### src/rtl/layer_feeder_pkg.sv
// Shared constants, fill-state encoding and lane helper for the layer activation feeder.
package layer_feeder_pkg;

  localparam int DW       = 16;
  localparam int N_IN     = 15;
  localparam int NODE_LAT = 3;

  typedef enum logic {
    FILL = 1'b0,
    FULL = 1'b1
  } fill_state_t;

  function automatic logic [DW-1:0] lane_of(input logic [N_IN*DW-1:0] bus, input int k);
    return bus[k*DW +: DW];
  endfunction

endpackage

### src/rtl/layer_feeder_if.sv
// Serial activation stream in, held parallel activation bus and status pulses out.
interface layer_feeder_if import layer_feeder_pkg::*; ();

  logic [DW-1:0]      s_data;
  logic               s_valid;
  logic               s_last;
  logic               s_ready;
  logic [N_IN*DW-1:0] a_bus;
  logic               a_valid;
  logic               res_valid;
  logic               short_frm;
  logic [15:0]        frame_cnt;

  modport master (
    output s_data, s_valid, s_last,
    input  s_ready, a_bus, a_valid, res_valid, short_frm, frame_cnt
  );

  modport slave (
    input  s_data, s_valid, s_last,
    output s_ready, a_bus, a_valid, res_valid, short_frm, frame_cnt
  );

endinterface

### src/rtl/layer_feeder.sv
// Gathers a serial frame of activations into a write buffer and swaps it onto a
// held parallel bus, pacing swaps so the node pipeline has drained before the next.
module layer_feeder import layer_feeder_pkg::*; (
  input  logic           clk,
  input  logic           reset,
  layer_feeder_if.slave  bus
);

  localparam int WCNT_W = $clog2(N_IN);
  localparam int LAT_W  = $clog2(NODE_LAT + 1);

  localparam logic [WCNT_W-1:0] LAST_IDX = WCNT_W'(N_IN - 1);
  localparam logic [WCNT_W-1:0] WCNT_ONE = WCNT_W'(1);
  localparam logic [LAT_W-1:0]  LAT_LOAD = LAT_W'(NODE_LAT);
  localparam logic [LAT_W-1:0]  LAT_ONE  = LAT_W'(1);

  fill_state_t                state;
  logic [WCNT_W-1:0]          wcnt;
  logic [LAT_W-1:0]           lat_cnt;
  logic [N_IN-1:0][DW-1:0]    wbuf;
  logic [N_IN-1:0][DW-1:0]    a_reg;
  logic                       a_valid_r;
  logic                       res_valid_r;
  logic                       short_frm_r;
  logic [15:0]                frame_cnt_r;
  logic                       take;

  assign take = bus.s_valid && (state == FILL);

  // A full buffer is only swapped out once lat_cnt has drained, so the previous
  // frame's node results are never cut short and a held frame is never overwritten.
  always_ff @(posedge clk or negedge reset) begin
    if (!reset) begin
      state       <= FILL;
      wcnt        <= '0;
      lat_cnt     <= '0;
      wbuf        <= '0;
      a_reg       <= '0;
      a_valid_r   <= 1'b0;
      res_valid_r <= 1'b0;
      short_frm_r <= 1'b0;
      frame_cnt_r <= '0;
    end else begin
      a_valid_r   <= 1'b0;
      short_frm_r <= 1'b0;
      res_valid_r <= (lat_cnt == LAT_ONE);
      if (lat_cnt != '0) begin
        lat_cnt <= lat_cnt - LAT_ONE;
      end
      case (state)
        FILL: begin
          if (take) begin
            wbuf[wcnt] <= bus.s_data;
            wcnt       <= wcnt + WCNT_ONE;
            if (wcnt == LAST_IDX) begin
              state <= FULL;
            end else if (bus.s_last) begin
              state       <= FULL;
              short_frm_r <= 1'b1;
            end
          end
        end
        FULL: begin
          if (lat_cnt == '0) begin
            a_reg       <= wbuf;
            wbuf        <= '0;
            wcnt        <= '0;
            state       <= FILL;
            lat_cnt     <= LAT_LOAD;
            frame_cnt_r <= frame_cnt_r + 16'd1;
            a_valid_r   <= 1'b1;
          end
        end
      endcase
    end
  end

  assign bus.s_ready   = (state == FILL);
  assign bus.a_bus     = a_reg;
  assign bus.a_valid   = a_valid_r;
  assign bus.res_valid = res_valid_r;
  assign bus.short_frm = short_frm_r;
  assign bus.frame_cnt = frame_cnt_r;

endmodule

### src/flat_wrapper.sv
// flat-port wrapper written by rule: the top's interface ports become plain ports
module layer_feeder_flat import layer_feeder_pkg::*;
  (clk, reset, bus_s_data, bus_s_valid, bus_s_last, bus_s_ready, bus_a_bus, bus_a_valid, bus_res_valid, bus_short_frm, bus_frame_cnt);
  layer_feeder_if bus_i ();
  input  logic clk;
  input  logic reset;
  input wire logic [$bits(bus_i.s_data)-1:0] bus_s_data;
  input wire logic [$bits(bus_i.s_valid)-1:0] bus_s_valid;
  input wire logic [$bits(bus_i.s_last)-1:0] bus_s_last;
  output wire logic [$bits(bus_i.s_ready)-1:0] bus_s_ready;
  output wire logic [$bits(bus_i.a_bus)-1:0] bus_a_bus;
  output wire logic [$bits(bus_i.a_valid)-1:0] bus_a_valid;
  output wire logic [$bits(bus_i.res_valid)-1:0] bus_res_valid;
  output wire logic [$bits(bus_i.short_frm)-1:0] bus_short_frm;
  output wire logic [$bits(bus_i.frame_cnt)-1:0] bus_frame_cnt;
  assign bus_i.s_data = bus_s_data;
  assign bus_i.s_valid = bus_s_valid;
  assign bus_i.s_last = bus_s_last;
  assign bus_s_ready = bus_i.s_ready;
  assign bus_a_bus = bus_i.a_bus;
  assign bus_a_valid = bus_i.a_valid;
  assign bus_res_valid = bus_i.res_valid;
  assign bus_short_frm = bus_i.short_frm;
  assign bus_frame_cnt = bus_i.frame_cnt;
  layer_feeder u_core (.clk(clk), .reset(reset), .bus(bus_i));
endmodule
### config.mk
export PLATFORM = ihp-sg13g2
export DESIGN_NAME = layer_feeder_flat
export DESIGN_NICKNAME = d
export VERILOG_FILES = /design/src/rtl/layer_feeder_pkg.sv /design/src/rtl/layer_feeder_if.sv /design/src/rtl/layer_feeder.sv /design/src/flat_wrapper.sv
export SDC_FILE = /design/constraint.sdc
export NUM_CORES = 1
export LEC_CHECK = 0
export BUFFER_PORTS_ARGS = -buffer_cell sg13g2_buf_2
export CAP_MARGIN = 15
export CELL_PAD_IN_SITES_DETAIL_PLACEMENT = 1
export CELL_PAD_IN_SITES_GLOBAL_PLACEMENT = 1
export CORE_MARGIN = 20
export CORE_UTILIZATION = 48
export DETAILED_ROUTE_END_ITERATION = 12
export HOLD_SLACK_MARGIN = 0.08
export PLACE_DENSITY = 0.83
export SYNTH_ARGS = -nofsm -noshare
export SYNTH_HDL_FRONTEND = slang
export SYNTH_SLANG_ARGS = --single-unit
### constraint.sdc
create_clock -name clk -period 1.62 [get_ports clk]
set_input_delay 0.405 -clock clk [delete_from_list [all_inputs] [get_ports clk]]
set_output_delay 0.405 -clock clk [all_outputs]
set_load 0.05 [all_outputs]
==> run summary, run 1 <==
Outcome: finished with violations
Failing checks: fanout limit
RSZ-0062 raised after global routing: false
Post-Syn Area: 36,900 sq um
Sinks on the clock net: 506
Dpl cell area: 40,100 sq um
CTS Buf Count: 81
Initial cell density of the core: 48.9%
Critical path required time: 1.21 ns
Worst-case clock buffer depth: 3
Levels on crit path: 4
I/O pin count: 280
DRT Wirelength: 83,500 um
1st-iter DRT viols: 539
Crit path to: bus_s_ready
Avg WL per Cell: 42.3 um
Nets: 1,992
R2r worst-path depth: 7
Reg2Reg Launch Point: u_core.state
Router iterations before antenna repair: 5
Critical Path Start: u_core.state
Final hold violation count: 0
Final Cycle Share: 94.1%
Fmax: 656 MHz
Clock Latency Late Sink: 0.41 ns
CTS clk-pin slew, worst paths: 0.03 ns
Largest family of logic cells by synthesized area: multiplexers
Post-Syn Nets: 1,479
Post-synthesis compound-gate area fraction: 9.13%
Final Cell Area: 43,800 sq um
Remaining routing DRC violations: 0
Slew @ Worst Pin: 0.282 ns
Syn avg cell area: 25.3 sq um
Pin count of the biggest net entering global routing: 17
Routed vias/inst: 6.64
Pwr Density: 1080 nW/um^2
Initial antenna violation count: 0
WS Path Type: register to output port
Width of the die: 317 um
Grt total ovfl: 0
Reg2reg setup slack: 0.11 ns
Area of the core: 75,400 sq um
Crit path buf inv count: 4
Vias: 13,100
Final Util: 58.1%
Gr usage total: 10.6%
Xor/xnor share of the synthesized area: 0.630%
Largest stage delay, worst path: 0.24 ns
Tap cells: 0
Register area share after synthesis: 67.2%
Synth cell types: 30
CTS tree: done
GPL Wtd Cong: 0.553
Reg2reg end: u_core.wbuf[142]
Die area: 101,000 sq um
First-pass GRT wire length: 122,000 um
Hpwl dp: 62,700 um
Area Growth Syn to Fin: 18.7%
Peak supply drop: 0.0293 V
Final min period: 1.53 ns
Leak: 2140 nW
Diode count: 0
MaxCap Viol Count: 0
Mapped Cells: 1,459
Worst path arrival time: 1.12 ns
Commonest non-fill, non-tap cell in the layout: dfrbpq_1
Synth warnings: 1
Number of I/O port buffers: 279
Area share of and/or/nand/nor cells after synthesis: 6.79%
Delay-heaviest family, CP: buffers and inverters
Crit end category: output port
Final setup violation count: 0
Post-CTS Hold Fix Bufs: 0
Mux cell area share after synthesis: 11.8%
Most frequent cells in the layout: 506 x dfrbpq_1, 335 x buf_2, 255 x a21o_1
Share of layout cells above drive strength 1: 23.8%
Slowest-stage cell, CP: dfrbpq_1
Fillers: 4,226
Vias in the first global route: 14,300
Slew margin rel.: 88.8%
Die height: 317 um
Max Fanout on Critical Path: 8
H-Tree Level Count: 4
Hold Crit Class: primary input to register
Clk root buf: buf_8
Critical path, cell by cell: buf_2, inv_2, buf_4, buf_4
Slew Viols, Final: 0
Pins over their fanout limit: 1
FF+latch count, synth: 506
Routed Antenna Nets: 0
Most common cell on crit path: buf_4
Setup crit start kind: register
Clk_skew: 0.00837 ns
# rows: 72
## logic make-up (layout without fill, tap and decap cells)
logic type                count (synthesis)  in the layout
buffers and inverters                   111            623
xor gates and xnor gates                 16             16
DFF                                     506            506
AOI/OAI and AO/OA                       268            268
muxes                                   240            240
and+or+nand+nor                         318            318
## cells in the mapped netlist, drive strengths merged
cell type  number  area (sq um)
nand4           5          54.4
xor2            3          43.5
dfrbpq        506         24800
and3            3          38.1
inv             2          12.7
a21o          256          3250
mux2          240          4350
nor2          245          1790
nand2b          6          54.4
nor4            1          21.8
nand2          36           327
a22oi           1          10.8
buf           109          1610
nand3           9          81.6
o21ai           7          63.5
a21oi           4          41.7
xnor2          13           189
and2            3          27.2
nor3            1          9.07
and4            1          14.5
nor2b           8          90.7
## per-layer routing
metal | global-route usage [%] | vias up | routed length, um
Metal1 | - | 6419 | -
Metal2 | 26.7 | 6488 | 45400
Metal3 | 16.6 | 172 | 36700
Metal4 | 0.117 | 0 | 1290
Metal5 | 0 | - | 0
## through the flow
| step | setup TNS (ns) | worst slack [ns] | cells | power [mW] | hold slack, ns |
|---|---|---|---|---|---|
| floorplan | 0 | 0.333 | 1459 | 32.9 | 0.258 |
| global placement | 0 | 0.106 | 1888 | 36.1 | 0.271 |
| detailed placement | -0.0499 | -0.0204 | 1889 | 36.5 | 0.288 |
| CTS | 0 | 0.0232 | 1971 | 47.6 | 0.162 |
| global route | 0 | 0.00147 | 1971 | 48.9 | 0.164 |
| finish | 0 | 0.0950 | 1971 | 47.5 | 0.196 |
## report_power, final
part | internal, mW | switching [mW] | total [mW]
Clock | 7.31 | 3.74 | 11.1
Sequential | 22.5 | 1.74 | 24.2
Combinational | 4.69 | 7.49 | 12.2
Total | 34.5 | 13.0 | 47.5
## flip-flops by register name (all words and copies together) (netlist names)
name / count
u_core.lat_cnt: 2
u_core.bus.a_bus: 240
u_core.wbuf: 240
u_core.bus.frame_cnt: 16
u_core.bus.res_valid: 1
u_core.bus.short_frm: 1
u_core.bus.a_valid: 1
u_core.wcnt: 4
u_core.state: 1
## timing repair
item / CTS / global route
pin swaps: 0 / 0
resized for setup: 3 / 7
setup buffers: 0 / 0
setup endpoints to repair: 1 / 50
## worst min path at each step
stage / endpoint / cells after the start / from / slack, ns
3_5_place_dp: u_core.bus.frame_cnt[2] / 1 / u_core.bus.frame_cnt[2] / 0.29
2_1_floorplan: u_core.lat_cnt[0] / 1 / u_core.lat_cnt[0] / 0.26
6_report: u_core.bus.short_frm / 2 / bus_s_last / 0.20
4_1_cts: u_core.bus.short_frm / 2 / bus_s_last / 0.16
5_1_grt: u_core.bus.short_frm / 2 / bus_s_last / 0.16
3_3_place_gp: u_core.bus.frame_cnt[15] / 1 / u_core.bus.frame_cnt[15] / 0.27
## cell type report
type,count,area (sq um),share of cell area (%)
repair buffers,539,4820,11.0
inverters,2,12.7,0.0290
clock buffers,82,3700,8.45
flip-flops and latches,506,24800,56.6
multi-input cells,842,10500,23.9
(Power assumes the default switching activity.)
==> inputs of run 2 (changes only) <==
==> constraint.sdc (replaced) <==
create_clock -name clk -period 1.62 [get_ports clk]
set_input_delay 0 -clock clk [delete_from_list [all_inputs] [get_ports clk]]
set_output_delay 0 -clock clk [all_outputs]
set_load 0.05 [all_outputs]
==> run 2 against run 1 <==
Net effect:
- the run still ends with fanout limit unresolved
- largest cell class unchanged
- sequential power hardly changed
- critical path depth is 2 higher
- maximum frequency is 6.4% higher
- sequential share of layout area is 0.12 points lower
- total power hardly changed
- combinational power hardly changed
- cell count is 0.66% higher
- critical path type is now register to register
- worst setup slack better by 0.091 ns
- flip-flop and latch count stayed put
- clock skew is 0.0013 ns higher
- final area is 0.21% higher
- via count is 0.64% higher
==> run summary, run 2 (same netlist as run 1, synthesis figures left out) <==
Critical path, cell by cell: nor2b_2, buf_1, nand2_2, buf_1, nor2_1, a21o_1 (was buf_2, inv_2, buf_4, buf_4)
Vias: 13,200 (was 13,100)
Critical path required time: 1.91 ns (was 1.21 ns)
Pins over their fanout limit: 1 (unchanged)
Setup Total Neg Slack: 0 ns (unchanged)
Routed Antenna Nets: 0 (unchanged)
Hold WS: 0.136 ns (was 0.196 ns)
Reg2Reg Launch Point: u_core.state (unchanged)
Reg2reg setup slack: 0.19 ns (was 0.11 ns)
Metal3 WL: 36,800 um (was 36,700 um)
Area of all sequential standard cells: 24,800 sq um (unchanged)
# rows: 72 (unchanged)
Grt total ovfl: 0 (unchanged)
CTS Buf Count: 81 (unchanged)
Pin count of the biggest net entering global routing: 17 (unchanged)
Metal4 wire len: 1630 um (was 1290 um)
H-Tree Level Count: 4 (unchanged)
Initial cell density of the core: 48.9% (unchanged)
Reg2reg end: u_core.wbuf[140] (was u_core.wbuf[142])
Most frequent cells in the layout: 506 x dfrbpq_1, 302 x buf_2, 256 x a21o_1 (was 506 x dfrbpq_1, 335 x buf_2, 255 x a21o_1)
Vias in the first global route: 14,300 (about the same)
DRT Wirelength: 84,600 um (was 83,500 um)
Number of I/O port buffers: 279 (unchanged)
1st-iter DRT viols: 821 (was 539)
Final setup violation count: 0 (unchanged)
Fillers: 4,234 (was 4,226)
Die height: 317 um (unchanged)
Router iterations before antenna repair: 4 (was 5)
Fmax: 697 MHz (was 656 MHz)
Area Growth Syn to Fin: 19.0% (was 18.7%)
R2r worst-path depth: 6 (was 7)
Remaining routing DRC violations: 0 (unchanged)
Worst path arrival time: 1.72 ns (was 1.12 ns)
Crit path to: u_core.wbuf[140] (was bus_s_ready)
I/O pin count: 280 (unchanged)
Slew @ Worst Pin: 0.465 ns (was 0.282 ns)
Most common cell on crit path: buf_1 (was buf_4)
CTS tree: done (unchanged)
Peak supply drop: 0.0132 V (was 0.0293 V)
Clk root buf: buf_8 (unchanged)
Max Fanout on Critical Path: 8 (unchanged)
Clk_skew: 0.00971 ns (was 0.00837 ns)
Width of the die: 317 um (unchanged)
Final hold violation count: 0 (unchanged)
Worst-case clock buffer depth: 3 (unchanged)
Final Cycle Share: 88.5% (was 94.1%)
Tap cells: 0 (unchanged)
Crit end category: register (was output port)
Routed vias/inst: 6.63 (was 6.64)
Share of layout cells above drive strength 1: 21.6% (was 23.8%)
Hold Crit Class: primary input to register (unchanged)
Avg WL per Cell: 42.6 um (was 42.3 um)
Initial antenna violation count: 0 (unchanged)
GPL Wtd Cong: 0.553 (about the same)
Commonest non-fill, non-tap cell in the layout: dfrbpq_1 (unchanged)
Outcome: finished with violations (unchanged)
Multi-input logic area: 10,500 sq um (about the same)
Nets: 2,005 (was 1,992)
Diode count: 0 (unchanged)
Setup crit start kind: register (unchanged)
Sinks on the clock net: 506 (unchanged)
RSZ-0062 raised after global routing: false (unchanged)
Failing checks: fanout limit (unchanged)
Metal2 wire length: 46,100 um (was 45,400 um)
Largest stage delay, worst path: 0.28 ns (was 0.24 ns)
Slew Viols, Final: 0 (unchanged)
Pwr Density: 1080 nW/um^2 (about the same)
First-pass GRT wire length: 123,000 um (was 122,000 um)
Final min period: 1.43 ns (was 1.53 ns)
Die area: 101,000 sq um (unchanged)
Clock Latency Late Sink: 0.41 ns (about the same)
Slowest-stage cell, CP: buf_1 (was dfrbpq_1)
Leak: 2130 nW (was 2140 nW)
MaxCap Viol Count: 0 (unchanged)
Slew margin rel.: 81.5% (was 88.8%)
WS Path Type: register to register (was register to output port)
Hpwl dp: 61,800 um (was 62,700 um)
Gr usage total: 10.7% (was 10.6%)
CTS clk-pin slew, worst paths: 0.03 ns (about the same)
Area of the core: 75,400 sq um (unchanged)
Critical Path Start: u_core.state (unchanged)
==> run 2: cell count changes in the layout (fill, tap and decap cells not counted), sizes merged <==
cell,before,now
buf,621,619
dlygate4sd3,0,15
==> run 2: critical path: cells and delay by family, from the launching register on <==
kind | cells | cell delay, ns
simple gates | 3 | 0.44
flops | 1 | 0.21
compound gates | 1 | 0.10
buf+inv | 2 | 0.56
==> run 2: layout make-up <==
class / count / area share (%)
clock buffers: 82 / 8.43
flip-flops and latches: 506 / 56.5
multi-input cells: 842 / 23.8
inverters: 2 / 0.0290
repair buffers: 552 / 11.2
==> run 2: through the flow <==
step	setup slack, ns	cells	total power, mW	instance area (sq um)	util (%)
after floorplan	0.471	1459	32.9	36900	-
after global placement	0.191	1884	36.1	39900	52.9
after detailed placement	0.104	1884	36.4	39900	52.9
after CTS	0.102	1981	47.6	43800	58.1
after global routing	0.0823	1984	49.0	43900	58.2
final	0.186	1984	47.4	43900	58.2
==> run 2: worst min-delay path by stage <==
stage / startpoint / endpoint / slack, ns / cells past startpoint
6_report: bus_s_data[2] / u_core.wbuf[114] / 0.14 / 5
5_1_grt: bus_s_data[0] / u_core.wbuf[112] / 0.11 / 5
4_1_cts: bus_s_data[0] / u_core.wbuf[112] / 0.1 / 5
3_5_place_dp: bus_s_last / u_core.bus.short_frm / 0.18 / 2
3_3_place_gp: bus_s_last / u_core.bus.short_frm / 0.17 / 2
2_1_floorplan: bus_s_last / u_core.bus.short_frm / 0.09 / 1
==> run 2: routing by layer <==
metal	track usage (%)	share of wire (%)
Metal3	16.9	44
Metal4	0.356	1.9
Metal2	26.7	54
Metal5	0	0.044
==> run 2: what timing repair did <==
action,CTS,global route
hold buffers,15,0
resized for setup,0,0
setup buffers,0,3
endpoints found under the hold margin,60,0
setup endpoints to repair,0,1
==> run 2: power breakdown <==
part	total [mW]	switching [mW]	internal, mW
Combinational	12.1	7.48	4.66
Clock	11.0	3.73	7.31
Sequential	24.3	1.75	22.5
Total	47.4	13.0	34.5
==> inputs of run 3 (changes only) <==
CORE_UTILIZATION = 39   (was 48)
PLACE_DENSITY = 0.7   (was 0.83)
==> run 3 against run 2 <==
Net effect:
- the flow still finishes with violations (fanout limit)
- final area about the same
- utilization down 11 points
- global-route usage decreased by 2.0 points
- clock power about the same
- combinational power barely moved
- sequential power is essentially flat
- via count decreased by 3.6%
- cell count shrank 0.40%
- sequential share of layout area is 0.056 points higher
- clock skew decreased by 0.0034 ns
- first-iteration DRC count is 44% lower
- critical path type unchanged
==> run summary, run 3 (same netlist as run 1, synthesis figures left out) <==
Final min period: 1.45 ns (was 1.43 ns)
Vias: 12,700 (was 13,200)
Width of the die: 347 um (was 317 um)
Final Cell Area: 43,800 sq um (was 43,900 sq um)
Area of the core: 92,900 sq um (was 75,400 sq um)
Crit end category: register (unchanged)
Setup crit start kind: register (unchanged)
Initial antenna violation count: 0 (unchanged)
Hold WS: 0.158 ns (was 0.136 ns)
CTS clk-pin slew, worst paths: 0.03 ns (about the same)
Final Cycle Share: 89.4% (was 88.5%)
Failing checks: fanout limit (unchanged)
Setup Fix Bufs, Post-CTS: 0 (unchanged)
Gr usage total: 8.70% (was 10.7%)
Slew Viols, Final: 0 (unchanged)
Avg WL per Cell: 41.1 um (was 42.6 um)
Reg2reg setup slack: 0.17 ns (was 0.19 ns)
Worst-case clock buffer depth: 3 (unchanged)
Max Fanout on Critical Path: 8 (unchanged)
Vias in the first global route: 14,300 (about the same)
Leak: 3240 nW (was 2130 nW)
I/O pin count: 280 (unchanged)
DRT Wirelength: 81,200 um (was 84,600 um)
Clock Latency Late Sink: 0.33 ns (was 0.41 ns)
Routed Antenna Nets: 0 (unchanged)
Fillers: 5,590 (was 4,234)
Final setup violation count: 0 (unchanged)
Pwr Density: 1080 nW/um^2 (about the same)
CTS tree: done (unchanged)
Multi-input logic area: 10,500 sq um (about the same)
Number of I/O port buffers: 279 (unchanged)
Nets: 1,997 (was 2,005)
Routed vias/inst: 6.42 (was 6.63)
Initial cell density of the core: 39.7% (was 48.9%)
Critical path, cell by cell: nand2b_1, nor2_2, buf_4, buf_4, buf_1, mux2_1 (was nor2b_2, buf_1, nand2_2, buf_1, nor2_1, a21o_1)
Critical path required time: 1.83 ns (was 1.91 ns)
Most frequent cells in the layout: 506 x dfrbpq_1, 310 x buf_2, 256 x a21o_1 (was 506 x dfrbpq_1, 302 x buf_2, 256 x a21o_1)
Area Growth Syn to Fin: 18.9% (was 19.0%)
Tap cells: 0 (unchanged)
Hpwl dp: 62,300 um (was 61,800 um)
Area of all sequential standard cells: 24,800 sq um (unchanged)
Diode count: 0 (unchanged)
Sinks on the clock net: 506 (unchanged)
GPL Wtd Cong: 0.539 (was 0.553)
Clk root buf: buf_16 (was buf_8)
Fmax: 691 MHz (was 697 MHz)
Final hold violation count: 0 (unchanged)
Grt total ovfl: 0 (unchanged)
Router iterations before antenna repair: 4 (unchanged)
Pin count of the biggest net entering global routing: 17 (unchanged)
H-Tree Level Count: 4 (unchanged)
1st-iter DRT viols: 457 (was 821)
Slew @ Worst Pin: 0.343 ns (was 0.465 ns)
Share of layout cells above drive strength 1: 22.2% (was 21.6%)
Commonest non-fill, non-tap cell in the layout: dfrbpq_1 (unchanged)
Outcome: finished with violations (unchanged)
MaxCap Viol Count: 0 (unchanged)
Slowest-stage cell, CP: dfrbpq_1 (was buf_1)
Die height: 347 um (was 317 um)
WS Path Type: register to register (unchanged)
Most common cell on crit path: buf_4 (was buf_1)
Pins over their fanout limit: 1 (unchanged)
First-pass GRT wire length: 119,000 um (was 123,000 um)
RSZ-0062 raised after global routing: false (unchanged)
# rows: 80 (was 72)
Slew margin rel.: 86.3% (was 81.5%)
Dpl cell area: 39,900 sq um (about the same)
CTS Buf Count: 81 (unchanged)
Die area: 121,000 sq um (was 101,000 sq um)
Worst path arrival time: 1.66 ns (was 1.72 ns)
Peak supply drop: 0.0115 V (was 0.0132 V)
Largest stage delay, worst path: 0.23 ns (was 0.28 ns)
Clk_skew: 0.00626 ns (was 0.00971 ns)
Hold Crit Class: primary input to async pin (was primary input to register)
Remaining routing DRC violations: 0 (unchanged)
Setup Total Neg Slack: 0 ns (unchanged)
==> run 3: power breakdown <==
group | switching, mW | internal [mW] | total, mW
clock | 3.74 | 7.35 | 11.1
sequential | 1.66 | 22.5 | 24.2
combinational | 7.36 | 4.67 | 12.0
==> run 3: worst paths after layout <==
kind / endpoint / cells after the start / startpoint
max in group asynchronous: u_core.bus.a_bus[43] / 5 / reset
setup reg to reg: u_core.bus.a_bus[233] / 6 / u_core.state
setup / recovery: u_core.bus.a_bus[233] / 6 / u_core.state
min in group clk: u_core.wbuf[45] / 5 / bus_s_data[13]
hold / removal: u_core.bus.a_bus[13] / 2 / reset
hold reg to reg: u_core.bus.frame_cnt[4] / 1 / u_core.bus.frame_cnt[4]
==> run 3: worst max-delay path: cells and delay by family (launching register included) <==
kind | cells | cell delay, ns
buf+inv | 3 | 0.53
flops | 1 | 0.23
mux | 1 | 0.21
simple gates | 2 | 0.36
==> run 3: per-layer routing <==
metal	GRT usage, %	up-vias	share of wire, %	routed length [um]
Metal5	0	-	0	0
Metal4	0.0696	0	1.1	867
Metal3	14.8	76	47	38000
Metal2	20.5	6169	52	42300
Metal1	-	6446	-	-
==> run 3: area by class of cell <==
| type | instances | area share (%) |
|---|---|---|
| multi-input cells | 842 | 23.9 |
| flip-flops and latches | 506 | 56.6 |
| inverters | 2 | 0.0290 |
| clock buffers | 82 | 8.49 |
| repair buffers | 544 | 11.0 |
==> run 3: repair_timing <==
action	CTS	global route
gates resized for setup	0	1
endpoints found under the setup margin	0	52
hold buffers	12	0
hold endpoints to repair	28	0
==> run 3: through the flow <==
step / setup WS [ns] / total power, mW / util [%] / instances
after floorplan: 0.471 / 32.9 / - / 1459
after global placement: 0.0865 / 36.2 / 42.9 / 1880
after detailed placement: 0.00730 / 36.5 / 43.0 / 1882
after CTS: 0.0142 / 47.6 / 47.2 / 1976
after global routing: 0.0561 / 49.0 / 47.2 / 1976
final: 0.173 / 47.3 / 47.2 / 1976
